`src/rtl/xcorr_feeder.sv`:
```
// Operand sequencer for a cross-correlation MAC: buffers one frame of A/B samples, then streams
// a[i+k]/b[i] pairs for each lag k. Define XCORR_FEEDER_HOLD_EN to add a RUN-stall input (hold).
module xcorr_feeder #(
  parameter int unsigned DATA_W = 16,
  parameter int unsigned N      = 16,
  parameter int unsigned LAGS   = 4
) (
  input  logic                    clk,
  input  logic                    rst,
  input  logic                    start,
  input  logic                    s_valid,
  output logic                    s_ready,
  input  logic [DATA_W-1:0]       s_a,
  input  logic [DATA_W-1:0]       s_b,
`ifdef XCORR_FEEDER_HOLD_EN
  input  logic                    hold,
`endif
  output logic                    mac_en,
  output logic [DATA_W-1:0]       mac_a,
  output logic [DATA_W-1:0]       mac_b,
  output logic                    mac_clr,
  output logic                    mac_last,
  output logic [$clog2(LAGS):0]   lag_idx,
  output logic                    busy,
  output logic                    done
);

  localparam int unsigned AW = $clog2(N);
  localparam int unsigned LW = $clog2(LAGS) + 1;

  localparam logic [1:0] IDLE = 2'd0;
  localparam logic [1:0] LOAD = 2'd1;
  localparam logic [1:0] RUN  = 2'd2;
  localparam logic [1:0] DONE = 2'd3;

  logic [1:0]        state;
  logic [AW-1:0]     wr;
  logic [AW-1:0]     i_cnt;
  logic [AW-1:0]     k_cnt;
  logic [AW-1:0]     ni;
  logic [AW-1:0]     nk;
  logic [AW-1:0]     rd_a;
  logic [DATA_W-1:0] a_buf [N];
  logic [DATA_W-1:0] b_buf [N];
  logic              stall;
  logic              lag_end;
  logic              frame_end;
  logic              last_wr;
  logic              issue;

`ifdef XCORR_FEEDER_HOLD_EN
  assign stall = hold;
`else
  assign stall = 1'b0;
`endif

  assign busy    = (state != IDLE);
  assign s_ready = (state == LOAD);

  // i_cnt/k_cnt hold the pair most recently issued; ni/nk is the pair to issue next.
  always_comb begin
    lag_end   = (32'(i_cnt) + 32'(k_cnt) == N - 1);
    frame_end = lag_end && (32'(k_cnt) == LAGS - 1);
    last_wr   = (32'(wr) == N - 1);
    ni        = i_cnt;
    nk        = k_cnt;
    if (state == LOAD) begin
      ni = '0;
      nk = '0;
    end else if (lag_end) begin
      ni = '0;
      nk = k_cnt + 1'b1;
    end else begin
      ni = i_cnt + 1'b1;
    end
    rd_a  = ni + nk;
    issue = (state == LOAD && s_valid && last_wr) || (state == RUN && !stall && !frame_end);
  end

  always_ff @(posedge clk) begin
    if (state == LOAD && s_valid) begin
      a_buf[wr] <= s_a;
      b_buf[wr] <= s_b;
    end
  end

  always_ff @(posedge clk) begin
    if (rst) begin
      state    <= IDLE;
      wr       <= '0;
      i_cnt    <= '0;
      k_cnt    <= '0;
      mac_en   <= 1'b0;
      mac_a    <= '0;
      mac_b    <= '0;
      mac_clr  <= 1'b0;
      mac_last <= 1'b0;
      lag_idx  <= '0;
      done     <= 1'b0;
    end else begin
      mac_en   <= 1'b0;
      mac_a    <= '0;
      mac_b    <= '0;
      mac_clr  <= 1'b0;
      mac_last <= 1'b0;
      lag_idx  <= '0;
      done     <= 1'b0;
      case (state)
        IDLE: begin
          if (start) begin
            state <= LOAD;
            wr    <= '0;
          end
        end
        LOAD: begin
          if (s_valid) begin
            wr <= wr + 1'b1;
            if (last_wr) begin
              state <= RUN;
              wr    <= '0;
            end
          end
        end
        RUN: begin
          if (!stall && frame_end) begin
            state <= DONE;
            done  <= 1'b1;
          end
        end
        default: state <= IDLE;
      endcase
      if (issue) begin
        mac_en   <= 1'b1;
        mac_a    <= a_buf[rd_a];
        mac_b    <= b_buf[ni];
        mac_clr  <= (ni == '0);
        mac_last <= (32'(ni) + 32'(nk) == N - 1);
        lag_idx  <= LW'(nk);
        i_cnt    <= ni;
        k_cnt    <= nk;
      end
    end
  end

endmodule

```
`config.mk`:
```
export PLATFORM = ihp-sg13g2
export DESIGN_NAME = xcorr_feeder
export DESIGN_NICKNAME = d
export VERILOG_FILES = /design/src/rtl/xcorr_feeder.sv
export SDC_FILE = /design/constraint.sdc
export NUM_CORES = 1
export LEC_CHECK = 0
export BUFFER_PORTS_ARGS = -buffer_cell sg13g2_buf_2
export CORE_ASPECT_RATIO = 0.5
export CORE_MARGIN = 20
export CORE_UTILIZATION = 60
export CTS_CLUSTER_SIZE = 6
export DETAILED_ROUTE_END_ITERATION = 16
export PLACE_DENSITY = 0.84
export SLEW_MARGIN = 20
export SYNTH_ARGS = -nofsm -noshare
export SYNTH_HDL_FRONTEND = slang
export SYNTH_SLANG_ARGS = --single-unit
```
`constraint.sdc`:
```
create_clock -name clk -period 3.02 [get_ports clk]
set_clock_uncertainty 0.2 [all_clocks]
set_input_delay 0.604 -clock clk [delete_from_list [all_inputs] [get_ports clk]]
set_output_delay 0.604 -clock clk [all_outputs]
set_load 0.02 [all_outputs]
```
==> results of run 1 <==
==> critical path: cells and delay by family, from the launching register on <==
kind / cells / cell delay [ns]
AO/OA/AOI/OAI: 3 / 0.33
XOR/XNOR: 1 / 0.25
buffers and inverters: 4 / 0.72
AND/OR/NAND/NOR: 4 / 0.88
flip-flops: 1 / 0.26
==> synth_stat cells (2+ instances only) <==
cell type	n
a21oi_1	59
a21oi_2	12
a221oi_1	67
a22oi_1	111
and2_1	19
and3_1	4
buf_1	151
buf_2	85
buf_4	20
buf_8	10
dfrbpq_1	565
inv_1	103
mux2_1	433
nand2_1	240
nand2b_1	27
nand3_1	107
nand4_1	4
nor2_1	43
nor2b_1	4
nor3_1	29
nor4_1	5
o21ai_1	212
or2_1	8
or3_1	2
or4_1	2
xnor2_1	10
xor2_1	3
==> cells by family after synthesis <==
family	synth area share, %
AO/OA/AOI/OAI	10.10
other	0.01524
flip-flops	58.11
buffers and inverters	6.297
multiplexers	16.49
XOR/XNOR	0.3962
AND/OR/NAND/NOR	8.586
==> how the worst min path moves through the flow <==
stage	start	endpoint	slack (ns)	depth (start not counted)
finish	b_buf[12][15]	b_buf[12][15]	0.10	2
global placement	b_buf[0][0]	b_buf[0][0]	0.09	2
global route	b_buf[13][6]	b_buf[13][6]	0.11	2
CTS	b_buf[13][2]	b_buf[13][2]	0.10	2
floorplan	b_buf[0][0]	b_buf[0][0]	0.08	2
detailed placement	b_buf[0][4]	b_buf[0][4]	0.09	2
==> registers in the layout, summed over array words and instances (netlist names) <==
signal and cells:
b_buf 256, a_buf 256, mac_en 1, mac_a 16, mac_last 1, state 2
lag_idx 3, wr 4, done 1, mac_b 16, k_cnt 4, mac_clr 1
i_cnt 4
==> area by class of cell <==
cell class	instances	share of cell area, %
clock buffers	113	8.888
clock inverters	2	0.02831
inverters	103	0.9721
multi-input cells	1406	29.39
flip-flops and latches	565	47.99
tie cells	565	7.110
repair buffers	393	5.622
==> per-stage QoR <==
step                      utilization, %  hold slack [ns]
after global placement             68.47          0.09074
after global routing               75.18           0.1117
final                              75.18           0.1008
after CTS                          75.18           0.1031
after detailed placement           68.48          0.09271
after floorplan                        -          0.07980
==> power breakdown <==
group          internal (uW)  switching, uW
logic                    217            375
clock network           5420           2470
registers              10300           79.1
==> metal layers <==
| layer | global-route usage (%) | vias up | wire [um] | part of all wire (%) |
|---|---|---|---|---|
| Metal4 | 0.4214 | 8 | 5497 | 5.6 |
| Metal2 | 29.11 | 9162 | 49010 | 50 |
| Metal3 | 19.16 | 830 | 42950 | 44 |
| Metal5 | 0 | - | 52 | 0.053 |
| Metal1 | - | 9661 | - | - |
==> impl_results.md, run 1 <==
- CTS buffer count: 112
- Worst Setup Path Type: reg -> reg
- FF+latch count, synth: 565
- Worst VDD drop: 11.16 mV
- GRT overflow: 0
- Warnings, synthesis: 1
- Clk sink count: 565
- Pins over their fanout limit: 1
- Post-route clock period utilization: 93.04%
- Max-slew violations: 0
- Placed Area: 52530 um^2
- Placed cells: 3032
- RSZ-0062 raised after global routing: no
- Hold Violations, Final: 0
- Cell Rows: 51
- Failing checks: fanout limit
- Post-Synthesis Cells: 2342
- Fin area: 57670 um^2
- Post-layout net count: 3182
- Max stage delay on crit path: 0.49 ns
- Minimum clock period: 2.810 ns
- CP required: 3.00 ns
- Initial Util: 62.09%
- Yosys top cell by area: dfrbpq_1
- Max transition margin: 69.94%
- Crit path arrival time: 2.79 ns
- H-tree levels: 4
- Startpoint class of the critical path: flip-flop
- Critical Path Sink: mac_b[4]
- R2r endpoint: mac_b[4]
- FILL cells: 2857
- Crit Path Max Fanout: 8
- Via density: 6.248
- Post-CTS setup buffer count: 0
- Netlist cell types: 34
- Outcome: finished, violations left
- ANT nets after route: 0
- Area of the multi-input gates: 16950 um^2
- Ys flop type: dfrbpq_1
- Worst setup startpoint: k_cnt[1]
- N_diodes: 0
- Slowest CP cell: nor3_1
- Final worst slack: 0.2100 ns
- Die ar.: 104900 um^2
- Setup-failing EPs final: 0
- Tapcells: 0
- Fmax: 355.9 MHz
- Pin count of the biggest net entering global routing: 17
- Vias in the first global route: 20020
- Crit. End Element: flip-flop
- Post-CTS Resized: 0
- Initial antenna violation count: 0
- Die width: 438.5 um
- Final std cells w/o fill: 3147
- Port Buffers: 76
- Fin Setup TNS: 0 ns
- PD cells: 327.5 nW/um^2
- Reg area: 27680 um^2
- Core Region: 76710 um^2
- Reg2reg start: k_cnt[1]
- Syn_area_per_cell: 20.34 um^2
- CTS tree: built
- Fraction of layout cells with a size suffix above 1: 8.389%
- Worst skew pair latency: 0.33 ns
- Clk pin slew, worst setup/hold paths: 0.02 ns
- Final total power: 18890 uW
- Sequential share of the synthesized area: 58.11%
- Gp weighted congestion: 0.4699
- Syn-to-layout area delta: 21.08%
- Hold crit path type: reg -> reg
- Area contributors post-synth: dfrbpq_1 (58%), mux2_1 (16%), o21ai_1 (4.0%), nand2_1 (3.7%), a22oi_1 (2.5%)
- Actual slew at the worst max-slew pin: 0.7537 ns
- Via count: 19661
- Synth top area share: 58.11%
- Clk buf depth: 3
- First-pass GRT wire length: 149.5 mm
- Drt drc: 0
- Max cap viols: 0
- R2R setup slack: 0.21 ns
- Hold_buf cts: 0
- # IOs: 77
- Dpl hpwl: 69.05 mm
- Most frequent cells in the layout: dfrbpq_1 (565), tiehi (565), mux2_1 (433), buf_1 (258), nand2_1 (240)
- Initial DRC Count: 1399
- Leak: 1.648 uW
- Root buffer cell: buf_16
- DP Worst Slack: 0.4024 ns
- Die Y: 239.2 um
- Worst-path cell chain: xnor2_1 -> nor4_2 -> nor3_1 -> buf_8 -> buf_1 -> buf_8 -> buf_1 -> and2_1 -> a21oi_1 -> a22oi_1 -> a221oi_1 -> nor3_1
- Worst reg2reg path depth: 12
- GRT Util Overall: 11.93%
- First-pass DRT Iterations: 5
- DR WL/cell: 30.99 um
- WL final: 97.51 mm
- Cell Area, Synth: 47630 um^2
Power figures use the tool's default switching activity.
==> run 2, diff against run 1 <==
--- a/config.mk
+++ b/config.mk
@@ -8,10 +8,10 @@
 export BUFFER_PORTS_ARGS = -buffer_cell sg13g2_buf_2
 export CORE_ASPECT_RATIO = 0.5
 export CORE_MARGIN = 20
-export CORE_UTILIZATION = 60
+export CORE_UTILIZATION = 25
 export CTS_CLUSTER_SIZE = 6
 export DETAILED_ROUTE_END_ITERATION = 16
-export PLACE_DENSITY = 0.84
+export PLACE_DENSITY = 0.43
 export SLEW_MARGIN = 20
 export SYNTH_ARGS = -nofsm -noshare
 export SYNTH_HDL_FRONTEND = slang
==> run 2 against run 1 <==
Compared with the run above:
- die area increased by 120%
- flip-flop and latch count unchanged
- clock power increased by 1%
- largest cell class unchanged
- highest routed layer is now Metal4
- count of clock-buffer cells in the layout unchanged
- the run still ends with fanout limit unresolved
==> impl_results.md, run 2 (synthesis gave the netlist of run 1 again) <==
- Die ar.: 229200 um^2 (was 104900 um^2)
- Initial DRC Count: 625 (was 1399)
- Switch share: 15.86% (was 15.50%)
- Clk pin slew, worst setup/hold paths: 0.02 ns (about the same)
- GRT Metal3 Usage: 10.72% (was 19.16%)
- Setup-failing EPs final: 0 (unchanged)
- Placed Area: 52650 um^2 (was 52530 um^2)
- First-pass DRT Iterations: 4 (was 5)
- Worst skew pair latency: 0.36 ns (was 0.33 ns)
- Metal2 Track Usage GR: 14.11% (was 29.11%)
- Startpoint class of the critical path: flip-flop (unchanged)
- N_diodes: 0 (unchanged)
- Via density: 5.764 (was 6.248)
- Tapcells: 0 (unchanged)
- FILL cells: 12088 (was 2857)
- Post-route clock period utilization: 88.56% (was 93.04%)
- GRT Util Overall: 6.135% (was 11.93%)
- Failing checks: fanout limit (unchanged)
- Pin count of the biggest net entering global routing: 17 (unchanged)
- Max transition margin: 71.91% (was 69.94%)
- Worst Setup Path Type: reg -> reg (unchanged)
- Dpl hpwl: 80.21 mm (was 69.05 mm)
- Clk sink count: 565 (unchanged)
- Fraction of layout cells with a size suffix above 1: 8.381% (was 8.389%)
- Max-slew violations: 0 (unchanged)
- Initial antenna violation count: 1 (was 0)
- RSZ-0062 raised after global routing: no (unchanged)
- Fmax: 373.9 MHz (was 355.9 MHz)
- Syn-to-layout area delta: 21.33% (was 21.08%)
- Hold_sp: b_buf[15][13] (was b_buf[12][15])
- Hold crit path type: reg -> reg (unchanged)
- Leak: 8.372 uW (was 1.648 uW)
- Minimum clock period: 2.674 ns (was 2.810 ns)
- CP required: 3.04 ns (was 3.00 ns)
- Fin area: 57790 um^2 (was 57670 um^2)
- DR WL/cell: 34.67 um (was 30.99 um)
- Worst setup startpoint: i_cnt[1] (was k_cnt[1])
- Vias in the first global route: 19914 (was 20020)
- CTS buffer count: 112 (unchanged)
- Hold_buf cts: 0 (unchanged)
- Post-CTS setup buffer count: 0 (unchanged)
- Flop pwr share: 54.7% (was 55.0%)
- Cell Rows: 80 (was 51)
- GR Layer Usage Metal4: 0% (was 0.4214%)
- Drt drc: 0 (unchanged)
- Crit. End Element: flip-flop (unchanged)
- WL final: 109.2 mm (was 97.51 mm)
- Gp weighted congestion: 0.4528 (was 0.4699)
- ANT nets after route: 0 (unchanged)
- H-tree levels: 4 (unchanged)
- Via count: 18157 (was 19661)
- Final Util: 30.98% (was 75.18%)
- Port Buffers: 76 (unchanged)
- Max cap viols: 0 (unchanged)
- Most frequent cells in the layout: dfrbpq_1 (565), tiehi (565), mux2_1 (433), buf_1 (261), nand2_1 (240) (was dfrbpq_1 (565), tiehi (565), mux2_1 (433), buf_1 (258), nand2_1 (240))
- CTS tree: built (unchanged)
- Crit Path Max Fanout: 8 (unchanged)
- Worst VDD drop: 4.526 mV (was 11.16 mV)
- Pins over their fanout limit: 1 (unchanged)
- Initial Util: 25.54% (was 62.09%)
- Post-layout net count: 3185 (was 3182)
- Crit path arrival time: 2.70 ns (was 2.79 ns)
- PD cells: 328.3 nW/um^2 (was 327.5 nW/um^2)
- Outcome: finished, violations left (unchanged)
- Die width: 657.3 um (was 438.5 um)
- Core Region: 186500 um^2 (was 76710 um^2)
- Post-CTS Resized: 0 (unchanged)
- Actual slew at the worst max-slew pin: 0.7043 ns (was 0.7537 ns)
- Most Crowded Layer GR: Metal2 (unchanged)
- Logic pwr share: 3.1% (about the same)
- GRT overflow: 0 (unchanged)
- First-pass GRT wire length: 159.5 mm (was 149.5 mm)
- Die Y: 348.7 um (was 239.2 um)
- Hold Violations, Final: 0 (unchanged)
- Psw: 3008 uW (was 2928 uW)
- Total internal power: 15960 uW (about the same)
- # IOs: 77 (unchanged)
- Root buffer cell: buf_16 (unchanged)
- Clk buf depth: 3 (unchanged)
- Clock share of power: 42.2% (was 41.8%)
- Fin Setup TNS: 0 ns (unchanged)
- Largest registers: a_buf (256), b_buf (256) (unchanged)
- Reg2reg start: i_cnt[1] (was k_cnt[1])
## run 2: changes by cell type in the layout (fill, tap and decap cells not counted)
| cell | delta |
|---|---|
| buf_2 | -8 |
| buf_4 | +2 |
| buf_1 | +3 |
| buf_8 | +6 |
## run 2: path summary, 6_finish.rpt
| kind | end | slack [ns] | depth (start not counted) |
|---|---|---|---|
| setup / recovery | mac_a[8] | 0.35 | 11 |
| hold / removal | b_buf[15][13] | 0.1 | 2 |
| setup reg to reg | mac_a[8] | 0.35 | 11 |
| hold reg to reg | b_buf[15][13] | 0.1 | 2 |
## run 2: final cells by class
type | instances | area (um^2) | area share, %
Inverter | 103 | 560.7 | 0.9701
Sequential cell | 565 | 27680 | 47.89
Multi-Input combinational cell | 1406 | 16950 | 29.33
Clock inverter | 2 | 16.33 | 0.02826
Tie cell | 565 | 4101 | 7.095
Timing Repair Buffer | 396 | 3362 | 5.818
Clock buffer | 113 | 5126 | 8.869
## run 2: per-stage QoR
| stage | cells | power [uW] | setup slack [ns] | hold slack [ns] |
|---|---|---|---|---|
| finish | 3150 | 18970 | 0.3456 | 0.09908 |
| global route | 3150 | 19470 | 0.1075 | 0.09464 |
| CTS | 3150 | 19080 | 0.2721 | 0.1019 |
| detailed placement | 3035 | 11050 | 0.2531 | 0.09257 |
| global placement | 3035 | 11050 | 0.2935 | 0.09047 |
| floorplan | 2906 | 10840 | 1.018 | 0.07980 |
## run 2: routing by layer
metal / wire length [um] / vias up / share of wire [%]
Metal1: - / 9668 / -
Metal5: 0 / - / 0
Metal2: 56670 / 8359 / 52
Metal4: 789 / 0 / 0.72
Metal3: 51750 / 130 / 47
## run 2: power by group through the flow
stage	clock, uW	combinational [uW]	sequential [uW]
after floorplan	0	412	10400
after global placement	0	592	10500
after detailed placement	0	591	10500
after CTS	8100	594	10400
after global routing	8400	674	10400
final	8000	590	10400
## run 2: worst max-delay path, stage by stage, from the launching register on
cell and delay [ns]:
dfrbpq_1 0.25, xnor2_1 0.19, or4_1 0.30, buf_1 0.13
a21oi_1 0.08, nand3_1 0.49, buf_4 0.24, buf_2 0.14
a22oi_1 0.10, nand3_1 0.20, a22oi_1 0.16, a21oi_1 0.08
